Note: the PDK is modified. The flow below ran on IHP SG13G2 with a modified .lib file, in which the cells' delays, pin capacitances and power were randomly rescaled. The results are therefore not those of the original IHP SG13G2. The other PDK files (.lef, .gds, wire RC) are unchanged.

File: config.mk
export PLATFORM = ihp-sg13g2
export DESIGN_NAME = time_set_controller
export DESIGN_NICKNAME = d
export VERILOG_FILES = /design/src/rtl/time_set_controller.sv
export SDC_FILE = /design/constraint.sdc
export NUM_CORES = 1
export LEC_CHECK = 0
export BUFFER_PORTS_ARGS = -buffer_cell sg13g2_buf_2
export CAP_MARGIN = 5
export CORE_MARGIN = 22
export CORE_UTILIZATION = 55
export CTS_CLUSTER_SIZE = 5
export DETAILED_ROUTE_END_ITERATION = 12
export GPL_ROUTABILITY_DRIVEN = 0
export LIB_FILES = /design/modified/sg13g2_stdcell_typ_1p20V_25C.lib
export PLACE_DENSITY = 0.82
export SYNTH_ARGS = -nofsm -noshare
export SYNTH_HDL_FRONTEND = slang
export SYNTH_SLANG_ARGS = --single-unit
File: constraint.sdc
create_clock -name clock -period 2.19 [get_ports clock]
set_input_delay 0.219 -clock clock [delete_from_list [all_inputs] [get_ports clock]]
set_output_delay 0.219 -clock clock [all_outputs]
set_load 0.1 [all_outputs]
File: src/rtl/time_set_controller.sv
// Time-of-day set controller: 1 Hz tick prescaler in RUN, and a button-driven
// hours/minutes/seconds edit sequence issuing BCD load strobes to the counter chain.
module time_set_controller #(
  parameter int unsigned CLK_DIV = 100_000_000
) (
  input  logic        clock,
  input  logic        reset,
  input  logic        mode_btn,
  input  logic        up_btn,
  input  logic        down_btn,
  input  logic [23:0] cur_time,
  output logic        sec_tick,
  output logic        load_sec,
  output logic        load_min,
  output logic        load_hr,
  output logic [7:0]  new_value,
  output logic [2:0]  edit_field,
  output logic [23:0] display_data
);

  localparam int unsigned        CNT_W   = (CLK_DIV > 1) ? $clog2(CLK_DIV) : 1;
  localparam logic [CNT_W-1:0]   CNT_MAX = CNT_W'(CLK_DIV - 1);

  typedef enum logic [1:0] {RUN, SET_HR, SET_MIN, SET_SEC} state_e;

  state_e           state_q;
  logic [CNT_W-1:0] cnt_q;
  logic [7:0]       edit_value_q;
  logic [7:0]       new_value_q;
  logic [2:0]       edit_field_q;
  logic             sec_tick_q, load_sec_q, load_min_q, load_hr_q;
  logic             mode_q, up_q, down_q;

  logic             mode_edge, up_edge, down_edge, adj_en;
  logic [7:0]       field_max, edit_d;

  function automatic logic [7:0] bcd_inc(input logic [7:0] v, input logic [7:0] max);
    if (v == max)            return 8'h00;
    else if (v[3:0] == 4'h9) return {v[7:4] + 4'h1, 4'h0};
    else                     return {v[7:4], v[3:0] + 4'h1};
  endfunction

  function automatic logic [7:0] bcd_dec(input logic [7:0] v, input logic [7:0] max);
    if (v == 8'h00)          return max;
    else if (v[3:0] == 4'h0) return {v[7:4] - 4'h1, 4'h9};
    else                     return {v[7:4], v[3:0] - 4'h1};
  endfunction

  always_comb begin
    mode_edge = mode_btn & ~mode_q;
    up_edge   = up_btn   & ~up_q;
    down_edge = down_btn & ~down_q;
    // Simultaneous up and down cancel; a mode edge overrides both in the FSM.
    adj_en    = up_edge ^ down_edge;
    field_max = (state_q == SET_HR) ? 8'h23 : 8'h59;
    edit_d    = up_edge ? bcd_inc(edit_value_q, field_max)
                        : bcd_dec(edit_value_q, field_max);
  end

  always_ff @(posedge clock) begin
    if (reset) begin
      state_q      <= RUN;
      cnt_q        <= '0;
      edit_value_q <= '0;
      new_value_q  <= '0;
      edit_field_q <= '0;
      sec_tick_q   <= 1'b0;
      load_sec_q   <= 1'b0;
      load_min_q   <= 1'b0;
      load_hr_q    <= 1'b0;
      mode_q       <= 1'b0;
      up_q         <= 1'b0;
      down_q       <= 1'b0;
    end else begin
      mode_q     <= mode_btn;
      up_q       <= up_btn;
      down_q     <= down_btn;
      sec_tick_q <= 1'b0;
      load_sec_q <= 1'b0;
      load_min_q <= 1'b0;
      load_hr_q  <= 1'b0;
      case (state_q)
        RUN: begin
          if (mode_edge) begin
            state_q      <= SET_HR;
            edit_value_q <= cur_time[23:16];
            edit_field_q <= 3'b100;
            cnt_q        <= '0;
          end else if (cnt_q == CNT_MAX) begin
            cnt_q      <= '0;
            sec_tick_q <= 1'b1;
          end else begin
            cnt_q <= cnt_q + CNT_W'(1);
          end
        end
        SET_HR: begin
          if (mode_edge) begin
            state_q      <= SET_MIN;
            load_hr_q    <= 1'b1;
            new_value_q  <= edit_value_q;
            edit_value_q <= cur_time[15:8];
            edit_field_q <= 3'b010;
          end else if (adj_en) begin
            edit_value_q <= edit_d;
          end
        end
        SET_MIN: begin
          if (mode_edge) begin
            state_q      <= SET_SEC;
            load_min_q   <= 1'b1;
            new_value_q  <= edit_value_q;
            edit_value_q <= cur_time[7:0];
            edit_field_q <= 3'b001;
          end else if (adj_en) begin
            edit_value_q <= edit_d;
          end
        end
        SET_SEC: begin
          if (mode_edge) begin
            state_q      <= RUN;
            load_sec_q   <= 1'b1;
            new_value_q  <= edit_value_q;
            edit_field_q <= 3'b000;
            cnt_q        <= '0;
          end else if (adj_en) begin
            edit_value_q <= edit_d;
          end
        end
        default: state_q <= RUN;
      endcase
    end
  end

  always_comb begin
    display_data = cur_time;
    case (state_q)
      SET_HR:  display_data[23:16] = edit_value_q;
      SET_MIN: display_data[15:8]  = edit_value_q;
      SET_SEC: display_data[7:0]   = edit_value_q;
      default: display_data        = cur_time;
    endcase
  end

  assign sec_tick   = sec_tick_q;
  assign load_sec   = load_sec_q;
  assign load_min   = load_min_q;
  assign load_hr    = load_hr_q;
  assign new_value  = new_value_q;
  assign edit_field = edit_field_q;

endmodule

File: ihp-sg13g2_excerpts/config.mk
# Excerpt of ihp-sg13g2/config.mk
# A value set with ?= is a default, which the design's own settings replace.
export DONT_USE_CELLS += \
sg13g2_lgcp_1 \
sg13g2_sighold \
sg13g2_slgcp_1 \
sg13g2_dfrbp_2
export IO_PLACER_V ?= Metal2
export IO_PLACER_H ?= Metal3
export CORE_MARGIN ?= 17.5
export PLACE_DENSITY ?= 0.65
export MIN_ROUTING_LAYER    ?= Metal2
export MAX_ROUTING_LAYER    ?= Metal5
File: ihp-sg13g2_excerpts/tech.lef
# Excerpt of ihp-sg13g2/lef/sg13g2_tech.lef
LAYER Metal2
  TYPE ROUTING ;
  DIRECTION VERTICAL ;
  PITCH 0.48 ;
  WIDTH 0.20 ;
END Metal2
LAYER Metal3
  TYPE ROUTING ;
  DIRECTION HORIZONTAL ;
  PITCH 0.42 ;
  WIDTH 0.20 ;
END Metal3
LAYER Metal4
  TYPE ROUTING ;
  DIRECTION VERTICAL ;
  PITCH 0.48 ;
  WIDTH 0.20 ;
END Metal4
LAYER Metal5
  TYPE ROUTING ;
  DIRECTION HORIZONTAL ;
  PITCH 0.42 ;
  WIDTH 0.20 ;
END Metal5
# Excerpt of ihp-sg13g2/lef/sg13g2_stdcell.lef
SITE CoreSite
  CLASS CORE ;
  SIZE 0.48 BY 3.78 ;
END CoreSite
File: ihp-sg13g2_excerpts/setRC.tcl
# Excerpt of ihp-sg13g2/setRC.tcl
# Resistance in kohm and capacitance in pF, per um of wire. Final timing uses extracted values instead.
set_layer_rc -layer Metal2 -resistance 2.53519E-03 -capacitance 1.69121E-04
set_layer_rc -layer Metal3 -resistance 1.54329E-03 -capacitance 1.82832E-04
set_layer_rc -layer Metal4 -resistance 6.31424E-04 -capacitance 1.66454E-04
set_layer_rc -layer Metal5 -resistance 6.84051E-04 -capacitance 8.57431E-05
set_wire_rc -signal -resistance 2.07259E-03 -capacitance 1.73072E-04
set_wire_rc -clock -resistance 2.48603E-03 -capacitance 1.44812E-04
File: ihp-sg13g2_excerpts/modified/cells.lib
/* modified .lib (not the original values) */
/* An excerpt, not the whole library; the values are the modified ones that the flow read. It holds,
   for a selection of cell families, the type with the most total area after synthesis of the first
   run. Some cells of the worst setup path after layout of the first run are included. Some of that
   path's arcs have their delay table, with only the index points near the path's slews and loads.
   Of an arc's conditions, only those that set its delay on the path are kept. The other tables are
   samples, cut to their first index points. Other cells, attributes and tables are omitted. */
/* /design/modified/sg13g2_stdcell_typ_1p20V_25C.lib (modified) */
library (sg13g2_stdcell_typ_1p20V_25C) {
  delay_model : table_lookup;
  capacitive_load_unit (1,pf);
  leakage_power_unit : "1pW";
  time_unit : "1ns";
  voltage_unit : "1V";
  nom_voltage : 1.2;
  power_lut_template (POWER_7x7ds1) {
    variable_1 : input_transition_time;
    variable_2 : total_output_net_capacitance;
  }
  lu_table_template (TIMING_DELAY_7x7ds1) {
    variable_1 : input_net_transition;
    variable_2 : total_output_net_capacitance;
  }
  power_lut_template (passive_POWER_7x1ds1) {
    variable_1 : input_transition_time;
  }
  cell (sg13g2_a21oi_1) {
    area : 9.072;
    cell_leakage_power : 193.466;
    pin (Y) {
      direction : "output";
      function : "!((A1*A2)+B1)";
      max_capacitance : 0.3;
      timing () {
        related_pin : "A1";
        timing_sense : negative_unate;
        timing_type : combinational;
        cell_rise (TIMING_DELAY_7x7ds1) {
          index_1 ("0.0186, 0.0966, 0.174");
          index_2 ("0.001, 0.0234");
          values ( \
            "0.0516012, 0.196573", \
            "0.0799126, 0.232278", \
            "0.0954103, 0.262297" \
          );
        }
      }
    }
    pin (A1) {
      direction : "input";
      capacitance : 0.00310434;
    }
    pin (A2) {
      direction : "input";
      capacitance : 0.00314097;
    }
    pin (B1) {
      direction : "input";
      capacitance : 0.00296464;
    }
  }
  cell (sg13g2_and2_1) {
    area : 9.072;
    cell_leakage_power : 167.884;
    pin (X) {
      direction : "output";
      function : "(A*B)";
      max_capacitance : 0.3;
      timing () {
        related_pin : "A";
        timing_sense : positive_unate;
        timing_type : combinational;
        cell_rise (TIMING_DELAY_7x7ds1) {
          index_1 ("0.0186, 0.0966, 0.174");
          index_2 ("0.001, 0.0234");
          values ( \
            "0.11801, 0.240446", \
            "0.175307, 0.299476", \
            "0.212908, 0.338547" \
          );
        }
      }
    }
    pin (A) {
      direction : "input";
      capacitance : 0.00203405;
    }
    pin (B) {
      direction : "input";
      capacitance : 0.0020289;
    }
  }
  cell (sg13g2_buf_1) {
    area : 7.2576;
    cell_leakage_power : 118.039;
    pin (X) {
      direction : "output";
      function : "A";
      max_capacitance : 0.3;
      timing () {
        related_pin : "A";
        timing_sense : positive_unate;
        timing_type : combinational;
        cell_fall (TIMING_DELAY_7x7ds1) {
          index_1 ("0.0966, 0.174");
          index_2 ("0.0234, 0.039, 0.0648");
          values ( \
            "0.223154, 0.278023, 0.368204", \
            "0.256638, 0.31168, 0.402101" \
          );
        }
      }
    }
    pin (A) {
      direction : "input";
      capacitance : 0.00190125;
    }
  }
  cell (sg13g2_buf_2) {
    area : 9.072;
    pin (X) {
      direction : "output";
      function : "A";
      max_capacitance : 0.6;
      timing () {
        related_pin : "A";
        timing_sense : positive_unate;
        timing_type : combinational;
        cell_rise (TIMING_DELAY_7x7ds1) {
          index_1 ("0.0966, 0.174, 0.3294");
          index_2 ("0.001, 0.0468");
          values ( \
            "0.146808, 0.258615", \
            "0.184841, 0.298974", \
            "0.239883, 0.360656" \
          );
        }
      }
    }
    pin (A) {
      direction : "input";
      capacitance : 0.00220018;
    }
  }
  cell (sg13g2_buf_4) {
    area : 14.5152;
    pin (X) {
      direction : "output";
      function : "A";
      max_capacitance : 1.2;
      timing () {
        related_pin : "A";
        timing_sense : positive_unate;
        timing_type : combinational;
        cell_rise (TIMING_DELAY_7x7ds1) {
          index_1 ("0.0186, 0.0966");
          index_2 ("0.0936, 0.156");
          values ( \
            "0.229961, 0.299076", \
            "0.297286, 0.366041" \
          );
        }
      }
    }
    pin (A) {
      direction : "input";
      capacitance : 0.00310981;
    }
  }
  cell (sg13g2_dfrbpq_1) {
    area : 48.9888;
    cell_leakage_power : 842.351;
    pin (Q) {
      direction : "output";
      function : "IQ";
      max_capacitance : 0.3;
      timing () {
        related_pin : "CLK";
        timing_sense : non_unate;
        timing_type : rising_edge;
        cell_rise (TIMING_DELAY_7x7ds1) {
          index_1 ("0.0186, 0.0966, 0.174");
          index_2 ("0.039, 0.0648");
          values ( \
            "0.296657, 0.377151", \
            "0.33951, 0.419604", \
            "0.368112, 0.448193" \
          );
        }
      }
    }
    pin (CLK) {
      direction : "input";
      capacitance : 0.00252041;
      internal_power () {
        rise_power (passive_POWER_7x1ds1) {
          index_1 ("0.0186, 0.0966");
          values ( \
            "0.0141399, 0.0136454" \
          );
        }
      }
    }
    pin (D) {
      direction : "input";
      capacitance : 0.00129185;
    }
    pin (RESET_B) {
      direction : "input";
      capacitance : 0.00462886;
    }
    ff (IQ,IQN) {
      clear : "RESET_B'";
      clocked_on : "CLK";
      next_state : "D";
    }
  }
  cell (sg13g2_inv_1) {
    area : 5.4432;
    cell_leakage_power : 98.285;
    pin (Y) {
      direction : "output";
      function : "!(A)";
      max_capacitance : 0.3;
      timing () {
        related_pin : "A";
        timing_sense : negative_unate;
        timing_type : combinational;
        cell_rise (TIMING_DELAY_7x7ds1) {
          index_1 ("0.0186, 0.0966");
          index_2 ("0.001, 0.0234");
          values ( \
            "0.0252946, 0.104423", \
            "0.0489951, 0.156676" \
          );
        }
      }
    }
    pin (A) {
      direction : "input";
      capacitance : 0.00263805;
    }
  }
  cell (sg13g2_mux2_1) {
    area : 18.144;
    cell_leakage_power : 332.558;
    pin (X) {
      direction : "output";
      function : "(!S*A0)+(S*A1)";
      max_capacitance : 0.3;
      timing () {
        related_pin : "S";
        timing_sense : negative_unate;
        timing_type : combinational;
        when : "(A0 * !A1)";
        cell_rise (TIMING_DELAY_7x7ds1) {
          index_1 ("0.0186, 0.0966, 0.174, 0.3294");
          index_2 ("0.001, 0.0234");
          values ( \
            "0.174499, 0.279054", \
            "0.224783, 0.329496", \
            "0.256055, 0.360728", \
            "0.300442, 0.405212" \
          );
        }
      }
    }
    pin (A0) {
      direction : "input";
      capacitance : 0.002002;
    }
    pin (A1) {
      direction : "input";
      capacitance : 0.00207692;
    }
    pin (S) {
      direction : "input";
      capacitance : 0.00363622;
    }
  }
  cell (sg13g2_nand2_1) {
    area : 7.2576;
    cell_leakage_power : 131.618;
    pin (Y) {
      direction : "output";
      function : "!(A*B)";
      max_capacitance : 0.3;
      timing () {
        related_pin : "A";
        timing_sense : negative_unate;
        timing_type : combinational;
        cell_fall (TIMING_DELAY_7x7ds1) {
          index_1 ("0.0966, 0.174");
          index_2 ("0.001, 0.0234");
          values ( \
            "0.0513433, 0.160631", \
            "0.0637995, 0.195162" \
          );
        }
      }
      internal_power () {
        related_pin : "B";
        rise_power (POWER_7x7ds1) {
          index_1 ("0.0186, 0.0966, 0.174");
          index_2 ("0.001, 0.0234");
          values ( \
            "0.00201406, 0.00216639", \
            "0.00185655, 0.00202584", \
            "0.00197667, 0.00196217" \
          );
        }
      }
    }
    pin (A) {
      direction : "input";
      capacitance : 0.00222217;
    }
    pin (B) {
      direction : "input";
      capacitance : 0.00229315;
    }
  }
  cell (sg13g2_nor2_1) {
    area : 7.2576;
    cell_leakage_power : 125.214;
    pin (Y) {
      direction : "output";
      function : "!(A+B)";
      max_capacitance : 0.3;
      timing () {
        related_pin : "A";
        timing_sense : negative_unate;
        timing_type : combinational;
        cell_rise (TIMING_DELAY_7x7ds1) {
          index_1 ("0.0186, 0.0966, 0.174");
          index_2 ("0.001, 0.0234, 0.039");
          values ( \
            "0.0541128, 0.223063, 0.338878", \
            "0.0846377, 0.263212, 0.379416", \
            "0.101224, 0.298243, 0.41593" \
          );
        }
      }
    }
    pin (A) {
      direction : "input";
      capacitance : 0.00264539;
    }
    pin (B) {
      direction : "input";
      capacitance : 0.00253958;
    }
  }
  cell (sg13g2_o21ai_1) {
    area : 9.072;
    cell_leakage_power : 258.346;
    pin (Y) {
      direction : "output";
      function : "!((A1+A2)*B1)";
      max_capacitance : 0.3;
      timing () {
        related_pin : "A1";
        timing_sense : negative_unate;
        timing_type : combinational;
        cell_rise (TIMING_DELAY_7x7ds1) {
          index_1 ("0.0186, 0.0966, 0.174");
          index_2 ("0.001, 0.0234");
          values ( \
            "0.0655047, 0.219154", \
            "0.0934413, 0.250911", \
            "0.111606, 0.27809" \
          );
        }
      }
      internal_power () {
        related_pin : "B1";
        rise_power (POWER_7x7ds1) {
          index_1 ("0.0186, 0.0966, 0.174");
          index_2 ("0.001, 0.0234, 0.039");
          values ( \
            "0.00283087, 0.00368933, 0.00367658", \
            "0.0025745, 0.00329479, 0.00335993", \
            "0.00282236, 0.00305299, 0.00328092" \
          );
        }
      }
    }
    pin (A1) {
      direction : "input";
      capacitance : 0.00323669;
    }
    pin (A2) {
      direction : "input";
      capacitance : 0.00320698;
    }
    pin (B1) {
      direction : "input";
      capacitance : 0.00308124;
    }
  }
  cell (sg13g2_or4_1) {
    area : 14.5152;
    cell_leakage_power : 238.289;
    pin (X) {
      direction : "output";
      function : "(A+B+C+D)";
      max_capacitance : 0.3;
      timing () {
        related_pin : "A";
        timing_sense : positive_unate;
        timing_type : combinational;
        cell_rise (TIMING_DELAY_7x7ds1) {
          index_1 ("0.0186, 0.0966, 0.174");
          index_2 ("0.001, 0.0234");
          values ( \
            "0.0911925, 0.185208", \
            "0.149351, 0.243159", \
            "0.189539, 0.285015" \
          );
        }
      }
    }
    pin (A) {
      direction : "input";
      capacitance : 0.00258785;
    }
    pin (B) {
      direction : "input";
      capacitance : 0.00249715;
    }
    pin (C) {
      direction : "input";
      capacitance : 0.00246439;
    }
    pin (D) {
      direction : "input";
      capacitance : 0.00238229;
    }
  }
  cell (sg13g2_tiehi) {
    area : 7.2576;
    cell_leakage_power : 117.874;
    pin (L_HI) {
      direction : "output";
      function : "1";
    }
  }
  cell (sg13g2_xnor2_1) {
    area : 14.5152;
    cell_leakage_power : 403.168;
    pin (Y) {
      direction : "output";
      function : "!(A^B)";
      max_capacitance : 0.3;
      timing () {
        related_pin : "A";
        timing_sense : non_unate;
        timing_type : combinational;
        cell_rise (TIMING_DELAY_7x7ds1) {
          index_1 ("0.0186, 0.0966");
          index_2 ("0.001, 0.0234");
          values ( \
            "0.055484, 0.190143", \
            "0.0835766, 0.222955" \
          );
        }
      }
    }
    pin (A) {
      direction : "input";
      capacitance : 0.00556557;
    }
    pin (B) {
      direction : "input";
      capacitance : 0.00503743;
    }
  }
}
(results with the modified .lib)
## Yosys cells after proc, flatten, opt, wreduce, memory -nomap -nowiden

Cells that the tools add are included.

| storage, ports and cells | value |
|---|---|
| register bits | 55 |
| latch bits | 0 |
| memory bits (writable) | 0 |
| memory bits (read-only) | 0 |
| bits of input ports | 29 |
| output and inout port bits | 39 |
| logic and storage cells | 83 |
| memories kept | 0 |

| cells by class | value |
|---|---|
| add/subtract/negate cells | 5 |
| $mul | 0 |
| div/mod/pow operators | 0 |
| magnitude comparators | 0 |
| equality and inequality tests | 11 |
| shift operators | 0 |
| multiplexer cells | 31 |
| bitwise gates (word level) | 11 |
| reductions and logical operators | 13 |

Operators by type and width:

| operator | number |
|---|---|
| 8-bit 2-to-1 mux | 13 |
| 27-bit 2-to-1 mux | 3 |
| 27-bit case mux with 2 select lines | 1 |
| 8-bit case mux with 4 select lines | 1 |
| 27-bit by 1-bit adder with 27-bit output, second input constant | 1 |
| 27-bit == test, second input constant | 1 |
| 3-bit 2-to-1 mux | 4 |
| 3-bit case mux with 4 select lines | 1 |
| 2-bit != test, second input constant | 5 |
| 4-bit by 1-bit adder with 4-bit output, second input constant | 2 |
| 8-bit by 7-bit == test with 1-bit output | 1 |
| 8-bit zero test | 1 |
| 2-bit 2-to-1 mux | 4 |
| 2-bit case mux with 4 select lines | 1 |
| 4-bit by 1-bit subtractor with 4-bit output, second input constant | 2 |
| 7-bit 2-to-1 mux | 1 |
| 1-bit inverter | 7 |
| 2-bit AND reduction | 3 |
| 2-bit OR reduction | 3 |
| 3-bit OR reduction | 2 |
| 2-bit == test, second input constant | 2 |
| 4-bit == test, second input constant | 1 |
| 4-bit zero test | 1 |
| 4-bit AND reduction | 1 |
| other kinds (6) | 9 |

## Logic depth before layout (Yosys ltp)

Gate-level depths: netlist of the first run.

| logic depth | value |
|---|---|
| word-level depth | 8 |
| mapped depth | 9 |

## Least setup slack after synthesis of the first run

Ideal clock, no wire load.

| timing path | value |
|---|---|
| path type | register to output |
| from | register state_q[1] |
| to | output port display_data[1] |
| arrival | 1809 ps |
| required time | 1971 ps |
| slack | 162 ps |
| cell stages (with the launch flop) | 6 |
| path buffers | 3 |
| cells stage by stage | dfrbpq_1 > buf_2 > buf_1 > nand2_1 > buf_1 > o21ai_1 |

| between the ends | value |
|---|---|
| cells in the longest elaborated chain, start to end | 2 |

Ends and longest elaborated chain:

| what | line | source |
|---|---|---|
| from (decl) | 26 | `state_e state_q;` |
| from (signal assigned) | 62 | `state_q <= RUN;` |
| from (signal assigned) | 85 | `state_q <= SET_HR;` |
| from (signal assigned) | 98 | `state_q <= SET_MIN;` |
| 2-bit == test | 136 | `case (state_q)` |
| 8-bit 2-to-1 mux | 136 |  |
| to (decl) | 18 | `output logic [23:0] display_data` |

No other way between the ends.

## Final worst setup path of the first run

| timing path | value |
|---|---|
| from | register state_q[0] |
| to | output port display_data[0] |

Same word-level chain as after synthesis.

## The excerpt's cells in the synthesized netlist of the first run

Instances and area:

| cell | number | area (sq um) |
|---|---|---|
| dfrbpq_1 | 55 | 2694.4 |
| o21ai_1 | 63 | 571.5 |
| nand2_1 | 72 | 522.5 |
| a21oi_1 | 36 | 326.6 |
| nor2_1 | 45 | 326.6 |
| buf_1 | 33 | 239.5 |
| inv_1 | 24 | 130.6 |
| xnor2_1 | 8 | 116.1 |
| buf_2 | 9 | 81.6 |
| mux2_1 | 4 | 72.6 |
| and2_1 | 7 | 63.5 |
| buf_4 | 3 | 43.5 |
| or4_1 | 3 | 43.5 |
| tiehi | 1 | 7.3 |
| other types (23) | 148 | 1683.3 |
| total | 511 | 6923.3 |

## Cell delays on the worst setup path of the routed design of the first run

Loads are pin plus wire capacitance. Wire resistance can move a delay away from a plain table lookup.

| start of the path | value |
|---|---|
| path type | register to output |
| launch clock arrival | 0.3869 ns |

Arcs:

| cell | timing arc | edge in and out | input wire delay (ns) | slew at the input (ns) | load capacitance (pF) | arc delay (ns) | output arrival (ns) |
|---|---|---|---|---|---|---|---|
| dfrbpq_1 | CLK to Q | rise to rise | 0.0000 | 0.0848 | 0.0391 | 0.3328 | 0.7197 |
| buf_2 | A to X | rise to rise | 0.0006 | 0.1829 | 0.0330 | 0.2678 | 0.9881 |
| nand2_1 | A to Y | rise to fall | 0.0004 | 0.1250 | 0.0131 | 0.1192 | 1.1078 |
| buf_1 | A to X | fall to fall | 0.0002 | 0.0972 | 0.0266 | 0.2346 | 1.3425 |
| mux2_1 | S to X | fall to rise | 0.0002 | 0.1395 | 0.0067 | 0.2687 | 1.6115 |
| buf_4 | A to X | rise to rise | 0.0001 | 0.0686 | 0.1034 | 0.2826 | 1.8942 |

| at the end point | value |
|---|---|
| arrival | 1.8962 ns |
| required time | 1.9710 ns |
| slack | 0.0748 ns |

(results with the modified .lib)
==> results by group, run 1 <==
Setup path
  – Critical Path Start: state_q[0]
  – CP Launch Type: flip-flop
  – Worst Setup End Kind: output port
  – R2r startpoint: cnt_q[13]
  – Slowest stage cell on the critical path: dfrbpq_1
  – Max incr delay on CP: between 0.3 and 0.4 ns
  – Critical path fanouts, max: 8
  – Crit path DAT: between 1.5 and 2 ns
  – R2R cell count: 7
  – Req. time, crit path: around 2 ns
  – End point of the critical path: display_data[0]
  – Reg2Reg Capture Point: cnt_q[16]
  – R2r setup slk: about 0.17 ns
  – WS Path Type: flip-flop to output port
  – Cells along the critical path: buf_2 -> nand2_1 -> buf_1 -> mux2_1 -> buf_4

Synthesis
  – Xor/xnor share of the synthesized area: 0.0314
  – Synth top cells by count: nand2_1 (72), o21ai_1 (63), dfrbpq_1 (55), nor2_1 (45), a21oi_1 (36)
  – Synthesized area: roughly 6900 µm²
  – Synthesis Warnings: 1
  – Post-synthesis average cell area: 13.5 µm²
  – Top post-synthesis cells by area: dfrbpq_1 (39%), o21ai_1 (8.3%), nand2_1 (7.5%)
  – Post-synthesis mux area share: 0.0105
  – Share of the synthesized area in the top cell type: 0.389
  – Synth unique cells: 37
  – Post-Synthesis Cells: a little over 500
  – Flop and latch count out of synthesis: 55
  – Leading area contributor after synthesis: dfrbpq_1
  – Most common cell in the netlist: nand2_1
  – Most common flop cell mapped by yosys: dfrbpq_1
  – Complex-gate fraction of the synthesized area: 0.178
  – Simple-gate share of the synthesized area: 0.297
  – Main combinational cell family by area after synthesis: simple AND/OR/NAND/NOR gates
  – Register area share after synthesis: 0.389

Floorplanning
  – Initial Utilization: 0.565
  – Die X: roughly 160 µm
  – Die area: around 24000 µm²
  – Die Height: ~160 µm
  – Top Ports: 68
  – # Taps: 0
  – Row count: 29
  – Core area: ~12000 µm²

Timing
  – Hold Vio Cnt, Final: 0
  – Post-route setup TNS: 0 ns
  – Slew Viols, Final: 0
  – Fmax: roughly 0.47 GHz
  – Max-fanout violation count: 0
  – Min Hold Slack: roughly 0.052 ns
  – Clock skew: around 0.013 ns
  – Final min period: between 2 and 2.5 ns
  – Setup violators final: 0
  – Slew margin rel.: 0.831
  – RSZ-0062 raised after global routing: yes
  – Worst Tran Pin Value: around 0.42 ns
  – Period Utilization, post-route: 0.966

Clock network
  – CTS sink count: 55
  – Post-CTS Setup Bufs: 0
  – Clock latency on the worst-skew pair: slightly below 0.4 ns
  – CTS Buf Count: 9
  – Clk buf depth: 2
  – CTS Root Cell: buf_4
  – Clk pin slew, worst setup/hold paths: about 0.080 ns
  – CTS tree: done
  – H-Tree Depth: 3

Power and ir drop
  – Sw Share: 0.209
  – Power per Cell Area: 361 nW/µm²
  – Clk pwr share: 0.160
  – Pleak: about 560 nW
  – VDD IR max: between 5 and 6 mV
  – Combinational Power Share: 0.217
  – Seq pwr share: 0.623
  – Switch Pwr: just over 0.6 mW
  – P_int: 2.29 mW
  – Total Power: 2.89 mW

Placed design
  – Placed inst area: 7700 µm²
  – DPL Wire Length: between 10000 and 15000 µm
  – Placed insts: between 600 and 700
  – Port Buffers: 67

Routing
  – Final WL: roughly 14000 µm
  – Number of vias per cell: a little over 6
  – First-pass detailed-route iteration total: 4
  – Number of routed nets with antenna violations: 0
  – Vias: slightly below 4k
  – Wire per inst: 22.7 µm
  – DRC Markers: 0
  – DR iter-0 viols: 229

Worst hold path
  – Hold path cells: 2
  – Hold Path Class: input pin to flip-flop

Run
  – Max Cap Violations: 0

Global route
  – GRT Total Usage: 0.0818
  – Remaining Overflow, GRT: 0
  – Initial antenna violation count: 0
  – Via count of the first global-routing pass: ~3.9k
  – First-pass GRT wire length: 23200 µm
  – Pin count of the biggest net entering global routing: 9

Layout
  – Fill count: between 600 and 700
  – Synth-to-Final Area Change: 15.6%
  – Antenna Cells: 0
  – Share of post-route cells with drive strength above 1: 0.144
  – Cell Count, Final, Fillers Out: 630
  – Final Cell Area: between 8000 and 9000 µm²
  – Fin nets: 660

Run status
  – Outcome: finished clean
critical path, delay by kind of cell (launching register included):
family                 cells  cell delay (ns)
buffers and inverters      3             0.78
flip-flops                 1             0.33
multiplexers               1             0.27
AND/OR/NAND/NOR            1             0.12
layout by cell type (no fill, tap or decap), types with 2 or more instances in the layout:
cell type | synthesis | layout
buf_8 | 6 | 6
nor3_1 | 14 | 14
nor2_1 | 45 | 45
and4_2 | 1 | 2
or4_1 | 3 | 3
a22oi_1 | 12 | 12
and2_1 | 7 | 7
buf_1 | 33 | 35
mux2_1 | 4 | 4
a21oi_1 | 36 | 36
inv_1 | 24 | 25
nand3b_1 | 3 | 3
or3_1 | 2 | 2
nor4_1 | 7 | 7
nor2b_1 | 12 | 12
buf_2 | 9 | 53
nand4_1 | 22 | 22
a221oi_1 | 8 | 8
a21o_1 | 6 | 6
o21ai_1 | 63 | 63
nor2_2 | 3 | 3
buf_4 | 3 | 21
nand2b_1 | 13 | 12
dfrbpq_1 | 55 | 55
tiehi | 1 | 55
xnor2_1 | 8 | 8
nand3_1 | 23 | 23
nand2_1 | 72 | 72
xor2_1 | 7 | 7
cells by family (layout without fill, tap and decap cells):
family                 count (synthesis)  count (layout)
buffers and inverters                 75             140
other                                  1              55
AO/OA/AOI/OAI                        126             126
multiplexers                           4               4
flip-flops                            55              55
XOR/XNOR                              15              15
AND/OR/NAND/NOR                      235             235
how the worst min path moves through the flow:
| stage | from | end |
|---|---|---|
| floorplan | cnt_q[21] | cnt_q[21] |
| global placement | new_value[4] | new_value[4] |
| detailed placement | edit_field[2] | edit_field[2] |
| CTS | up_btn | up_q |
| global route | up_btn | up_q |
| finish | up_btn | up_q |
state kept, by name (all words and copies together) (netlist names):
register	flops
load_min	1
cnt_q	27
edit_field	3
sec_tick	1
load_sec	1
up_q	1
new_value	8
load_hr	1
state_q	2
edit_value_q	8
mode_q	1
down_q	1
routing by layer:
metal | part of all wire | wire length [µm] | up-vias | GRT usage
Metal1 | - | - | 1983 | -
Metal2 | 0.49 | 7040 | 1740 | 0.200
Metal3 | 0.46 | 6570 | 137 | 0.134
Metal4 | 0.048 | 693 | 0 | 0.00152
Metal5 | 0 | 0 | - | 0
area by class of cell:
type / instances / area (µm²) / area share
Clock buffer: 9 / 131 / 0.0163
Timing Repair Buffer: 106 / 1050 / 0.131
Sequential cell: 55 / 2690 / 0.337
Clock inverter: 1 / 5.44 / 0.000680
Tie cell: 55 / 399 / 0.0499
Inverter: 24 / 131 / 0.0163
Multi-Input combinational cell: 380 / 3590 / 0.449
per-stage QoR:
step                      setup WS, ns  utilization
final                           0.0748        0.653
after global routing           -0.0694        0.653
after CTS                      0.00118        0.644
after detailed placement         0.230        0.628
after global placement           0.301        0.628
after floorplan                  0.162            -
what timing repair did:
action                     in CTS  in global routing
pin swaps                       0                  0
setup endpoints to repair      11                 24
hold buffers                    0                  0
gates resized for setup        11                 17
power groups by stage:
stage | registers (mW) | clock network [mW] | logic, mW
floorplan | 1.85 | 0 | 0.432
global placement | 1.84 | 0 | 0.566
detailed placement | 1.84 | 0 | 0.578
CTS | 1.80 | 0.477 | 0.597
global route | 1.80 | 0.510 | 0.671
finish | 1.80 | 0.463 | 0.629
Note: power is estimated with default switching activity, not from simulation.
==> run 2: changes to the inputs <==
==> constraint.sdc (replaced) <==
create_clock -name clock -period 2.19 [get_ports clock]
set_input_delay 0.438 -clock clock [delete_from_list [all_inputs] [get_ports clock]]
set_output_delay 0.438 -clock clock [all_outputs]
set_load 0.1 [all_outputs]
(results with the modified .lib)
==> results by group, run 2 (synthesized netlist as in run 1, its figures left out) <==
Setup path
  – Req. time, crit path: 1.75 ns (-0.22 ns)
  – Critical path fanouts, max: 8 (unchanged)
  – Worst Setup End Kind: output port
  – WS Path Type: flip-flop to output port
  – CP Launch Type: flip-flop
  – Crit path DAT: 1.64 ns (-0.26 ns)

Placed design
  – Placed insts: 623 (+0.48%)
  – Placed inst area: 7730 µm² (+0.33%)
  – Port Buffers: 67 (unchanged)
  – DPL Wire Length: 11800 µm (+3.7%)

Power and ir drop
  – VDD IR max: 4.39 mV (-27%)
  – Pleak: 558 nW (-1.1%)
  – Power per Cell Area: 359 nW/µm² (-0.55%)

Layout
  – Commonest non-fill, non-tap cell in the layout: nand2_1
  – Max reg flops: 27 (unchanged)
  – Final Cell Area: 8200 µm² (+2.4%)
  – Final Util: 0.669 (+0.0158)
  – Synth-to-Final Area Change: 18.4%
  – Antenna Cells: 0 (unchanged)
  – Fin nets: 663 (+0.45%)
  – Most frequent cells in the layout: nand2_1 (70), o21ai_1 (63), tiehi (55)
  – Top reg by flops: cnt_q
  – Share of post-route cells with drive strength above 1: 0.158 (+0.0135)
  – Cell Count, Final, Fillers Out: 633 (+0.48%)

Timing
  – Slew Viols, Final: 0 (unchanged)
  – Min Hold Slack: 0.281 ns (+0.229 ns)
  – Period Utilization, post-route: 0.948 (-0.0181)
  – Final min period: 2.08 ns (-0.0396 ns)
  – Slew margin rel.: 0.836 (+0.00505)
  – Hold Vio Cnt, Final: 0 (unchanged)
  – Worst Tran Pin Value: 0.411 ns (-0.0127 ns)
  – Clock skew: 0.0126 ns (-0.0000799 ns)
  – Setup violators final: 0 (unchanged)
  – Max-fanout violation count: 0 (unchanged)
  – RSZ-0062 raised after global routing: yes
  – Fmax: 0.482 GHz (+1.9%)

Routing
  – DRC Markers: 0 (unchanged)
  – Wire per inst: 23.2 µm (+2.1%)
  – Final WL: 14700 µm (+2.6%)
  – First-pass detailed-route iteration total: 4 (unchanged)
  – Number of vias per cell: 6.12 (-0.16%)
  – Vias: 3872 (+0.31%)
  – DR iter-0 viols: 240 (+4.8%)
  – Number of routed nets with antenna violations: 0 (unchanged)

Clock network
  – H-Tree Depth: 3 (unchanged)
  – Post-CTS Hold Buffers: 0 (unchanged)
  – Clk buf depth: 2 (unchanged)
  – CTS sink count: 55 (unchanged)
  – Clock latency on the worst-skew pair: 0.38 ns (about the same)
  – CTS Buf Count: 9 (unchanged)
  – Post-CTS Setup Bufs: 0 (unchanged)
  – Clk pin slew, worst setup/hold paths: 0.08 ns (about the same)
  – CTS tree: done
  – CTS Root Cell: buf_4

Global route
  – Initial antenna violation count: 0 (unchanged)
  – Pin count of the biggest net entering global routing: 9 (unchanged)
  – Remaining Overflow, GRT: 0 (unchanged)
  – GRT Total Usage: 0.0832 (+0.00141)
  – Via count of the first global-routing pass: 3769 (-2.8%)
  – First-pass GRT wire length: 23500 µm (+1.2%)

Floorplanning
  – # Taps: 0 (unchanged)
  – Die area: 24400 µm² (unchanged)
  – Die Height: 156 µm (unchanged)
  – Top Ports: 68 (unchanged)
  – Core area: 12300 µm² (unchanged)
  – Die X: 156 µm (unchanged)
  – Row count: 29 (unchanged)
  – Initial Utilization: 0.565 (unchanged)

Run
  – Max Cap Violations: 0 (unchanged)

Run status
  – Outcome: finished clean

Worst hold path
  – Hold Path Class: input pin to flip-flop
-- run 2: cell types whose count changed in the layout (fill, tap and decap cells not counted), moves of 2 or more --
cell	delta
nand2_1	-2
nand2_2	+2
buf_1	-3
buf_8	+14
buf_4	-9
-- run 2: routing by layer --
| metal | up-vias | track usage | wire (µm) |
|---|---|---|---|
| Metal3 | 140 | 0.133 | 6680 |
| Metal1 | 1988 | - | - |
| Metal2 | 1739 | 0.206 | 7300 |
| Metal4 | 5 | 0.00324 | 662 |
| Metal5 | - | 0 | 34 |
-- run 2: area by class of cell --
cell class / instances / area, µm²
Tie cell: 55 / 399
Multi-Input combinational cell: 380 / 3600
Inverter: 24 / 132
Sequential cell: 55 / 2700
Timing Repair Buffer: 109 / 1240
Clock buffer: 9 / 131
Clock inverter: 1 / 5.44
Fill cell: 617 / 4060
-- run 2: repair_timing --
item / 4_1_cts / 5_1_grt
resized for setup: 38 / 16
setup endpoints to repair: 20 / 23
pin swaps: 0 / 0
-- run 2: critical path: stages, from the launching register on --
cell and delay [ns]:
dfrbpq_1 0.31, buf_1 0.24, nand2_2 0.13, buf_2 0.19
o21ai_1 0.14, buf_8 0.24
-- run 2: through the flow --
step           setup WS [ns]   TNS, ns  power, mW
2_1_floorplan        0.00904         0       2.28
3_3_place_gp           0.331         0       2.41
3_5_place_dp           0.252         0       2.42
4_1_cts             -0.00386  -0.00386       2.92
5_1_grt             -0.00734  -0.00850       3.04
6_report               0.114         0       2.95
-- run 2: path summary, 6_finish.rpt --
check | from | end | slack (ns) | cells past startpoint
max | state_q[1] | display_data[13] | 0.11 | 5
min | down_btn | down_q | 0.28 | 2
max reg2reg | cnt_q[13] | cnt_q[18] | 0.21 | 7
min reg2reg | new_value[4] | new_value[4] | 0.34 | 2
-- run 2: where the power goes --
part,total (mW),switching (mW),internal [mW]
Sequential,1.80,0.0266,1.78
Clock,0.464,0.199,0.264
Combinational,0.680,0.383,0.297
==> run 3: changes to the inputs <==
- ABC_AREA: unset -> 1
(results with the modified .lib)
==> results by group, run 3 <==
Timing
  – Fmax: 0.485 GHz (+0.63%)
  – Setup violators final: 0 (unchanged)
  – Hold Vio Cnt, Final: 0 (unchanged)
  – Worst Tran Pin Value: 0.432 ns (+0.0205 ns)
  – Period Utilization, post-route: 0.942 (-0.00595)
  – RSZ-0062 raised after global routing: no
  – Final min period: 2.06 ns (-0.0130 ns)
  – Slew Viols, Final: 0 (unchanged)
  – Clock skew: 0.0145 ns (+0.00187 ns)
  – Post-route setup TNS: 0 ns (unchanged)
  – Max-fanout violation count: 0 (unchanged)
  – Slew margin rel.: 0.828 (-0.00819)
  – Setup slack after layout: 0.127 ns (+0.0130 ns)

Setup path
  – Req. time, crit path: 1.75 ns (about the same)
  – Critical path fanouts, max: 7 (-1)
  – Crit path DAT: 1.62 ns (-0.02 ns)
  – WP buf/inv: 2 (-1)
  – WS Path Type: flip-flop to output port
  – Worst Setup End Kind: output port
  – Slowest stage cell on the critical path: buf_2
  – CP Launch Type: flip-flop
  – CP top delay family: buffers and inverters
  – Max incr delay on CP: 0.39 ns (+0.08 ns)
  – Cells along the critical path: nand2_1 -> buf_1 -> o21ai_1 -> buf_2

Clock network
  – CTS Buf Count: 9 (unchanged)
  – Clk pin slew, worst setup/hold paths: 0.09 ns (about the same)
  – Post-CTS Hold Buffers: 0 (unchanged)
  – H-Tree Depth: 3 (unchanged)
  – CTS Root Cell: buf_4
  – CTS sink count: 55 (unchanged)
  – CTS tree: done
  – Clk buf depth: 2 (unchanged)
  – Clock latency on the worst-skew pair: 0.39 ns (about the same)

Power and ir drop
  – Seq pwr share: 0.627 (+0.015)
  – Switch Pwr: 0.606 mW (-0.58%)
  – Power per Cell Area: 370 nW/µm² (+2.8%)
  – VDD IR max: 3.76 mV (-14%)
  – Total Power: 2.88 mW (-2.2%)
  – P_int: 2.28 mW (-2.6%)
  – Clk pwr share: 0.163 (+0.006)
  – Combinational Power Share: 0.210 (-0.021)
  – Pleak: 483 nW (-13%)
  – Sw Share: 0.210 (+0.00341)

Routing
  – Wire per inst: 22.0 µm (-5.3%)
  – Metal4 Routed Length: 955 µm (+44%)
  – WL Metal3: 5550 µm (-17%)
  – Final WL: 14200 µm (-3.3%)
  – DR iter-0 viols: 298 (+24%)
  – Number of routed nets with antenna violations: 0 (unchanged)
  – DRC Markers: 0 (unchanged)
  – First-pass detailed-route iteration total: 5 (+1)
  – Number of vias per cell: 5.85 (-4.4%)
  – Metal2 WL: 7690 µm (+5.3%)
  – Highest routed layer: Metal4
  – Vias: 3778 (-2.4%)

Global route
  – Initial antenna violation count: 0 (unchanged)
  – Via count of the first global-routing pass: 3559 (-5.6%)
  – Pin count of the biggest net entering global routing: 9 (unchanged)
  – First-pass GRT wire length: 22400 µm (-4.3%)
  – Remaining Overflow, GRT: 0 (unchanged)
  – GRT Total Usage: 0.0824 (-0.000813)

Floorplanning
  – Top Ports: 68 (unchanged)
  – # Taps: 0 (unchanged)
  – Die X: 153 µm (-2.1%)
  – Core area: 11500 µm² (-6.3%)
  – Row count: 28 (-3.4%)
  – Die area: 23400 µm² (-4.2%)
  – Die Height: 153 µm (-2.1%)
  – Initial Utilization: 0.568 (+0.00305)

Layout
  – Max reg flops: 27 (unchanged)
  – Share of post-route cells with drive strength above 1: 0.161 (+0.00301)
  – Fin nets: 676 (+2.0%)
  – Antenna Cells: 0 (unchanged)
  – Synth-to-Final Area Change: 19.6%
  – Most frequent cells in the layout: nand2_1 (108), inv_1 (79), o21ai_1 (67)
  – Commonest non-fill, non-tap cell in the layout: nand2_1
  – Top reg by flops: cnt_q

Synthesis
  – Synthesized area: 6520 µm² (-5.8%)
  – Synthesis Warnings: 1 (unchanged)
  – Post-Synthesis Cells: 508 (-0.59%)
  – Most common cell in the netlist: nand2_1
  – Top post-synthesis cells by area: dfrbpq_1 (41%), nand2_1 (12%), o21ai_1 (9.3%)
  – Post-synthesis average cell area: 12.8 µm² (-5.3%)
  – Share of the synthesized area in the top cell type: 0.413 (+0.0241)
  – Most common flop cell mapped by yosys: dfrbpq_1
  – Leading area contributor after synthesis: dfrbpq_1
  – Flop and latch count out of synthesis: 55 (unchanged)
  – Synth top cells by count: nand2_1 (108), inv_1 (79), o21ai_1 (67), dfrbpq_1 (55), nand3_1 (38)
  – Synth unique cells: 30 (-19%)
  – Register area share after synthesis: 0.413 (+0.0241)

Placed design
  – Setup WS pre-CTS: 0.267 ns (+0.0149 ns)
  – DPL Wire Length: 11200 µm (-4.9%)
  – Port Buffers: 67 (unchanged)

Worst hold path
  – Hold Path Class: input pin to flip-flop

Run
  – Max Cap Violations: 0 (unchanged)

Run status
  – Outcome: finished clean
## run 3: changes by cell type after synthesis, moves of 13 or more
cell and delta:
a21oi_1 -13, buf_1 -23, inv_1 +55, nand2_1 +36, nand3_1 +15, nor2_1 -24
## run 3: worst paths after layout
kind                            startpoint         endpoint  slack, ns  depth (start not counted)
worst max-delay path            state_q[1]  display_data[5]       0.13                          4
worst min-delay path                 reset             up_q       0.24                          2
worst max register to register  state_q[1]         cnt_q[4]       0.34                          9
worst min register to register   cnt_q[23]        cnt_q[23]       0.35                          2
## run 3: cell type report
cell class              instances  area, µm²
inverters                      88        501
fillers                       606       3680
flip-flops and latches         55       2690
clock buffers                   9        131
multi-input cells             341       3080
clock inverters                 1       5.44
tie cells                      55        399
repair buffers                 97        992
## run 3: metal layers
layer | track usage | vias up
Metal5 | 0 | -
Metal4 | 0.000587 | 0
Metal3 | 0.113 | 162
Metal2 | 0.230 | 1709
Metal1 | - | 1907
## run 3: power groups by stage
stage               registers [mW]  clock network, mW  logic [mW]
global route                  1.80              0.522       0.643
finish                        1.81              0.471       0.605
floorplan                     1.88                  0       0.389
detailed placement            1.85                  0       0.545
CTS                           1.80              0.482       0.567
global placement              1.85                  0       0.540
## run 3: kinds of logic after synthesis
| kind of cell | synth area share |
|---|---|
| flops | 0.413 |
| compound gates | 0.158 |
| other cells | 0.00111 |
| buf+inv | 0.114 |
| xor+xnor | 0.0200 |
| simple gates | 0.294 |
## run 3: worst register-to-register path: stages (launching register included)
cell	delay, ns
dfrbpq_1	0.28
nand2_1	0.20
buf_1	0.23
nand2b_1	0.14
nand2_1	0.07
buf_1	0.24
nand2_1	0.11
inv_1	0.12
nand3_1	0.13
a221oi_1	0.17
## run 3: repair_timing
item	in CTS	in global routing
pin swaps	1	0
setup buffers	2	4
endpoints found under the setup margin	9	11
gates resized for setup	12	15
## run 3: per-stage QoR
stage           util  hold slack (ns)  cells  area, µm²
2_1_floorplan      -            0.293    562       6910
3_3_place_gp   0.649            0.311    630       7450
6_report       0.679            0.244    646       7800
3_5_place_dp   0.649            0.328    630       7450
4_1_cts        0.668            0.229    642       7660
5_1_grt        0.679            0.221    646       7800
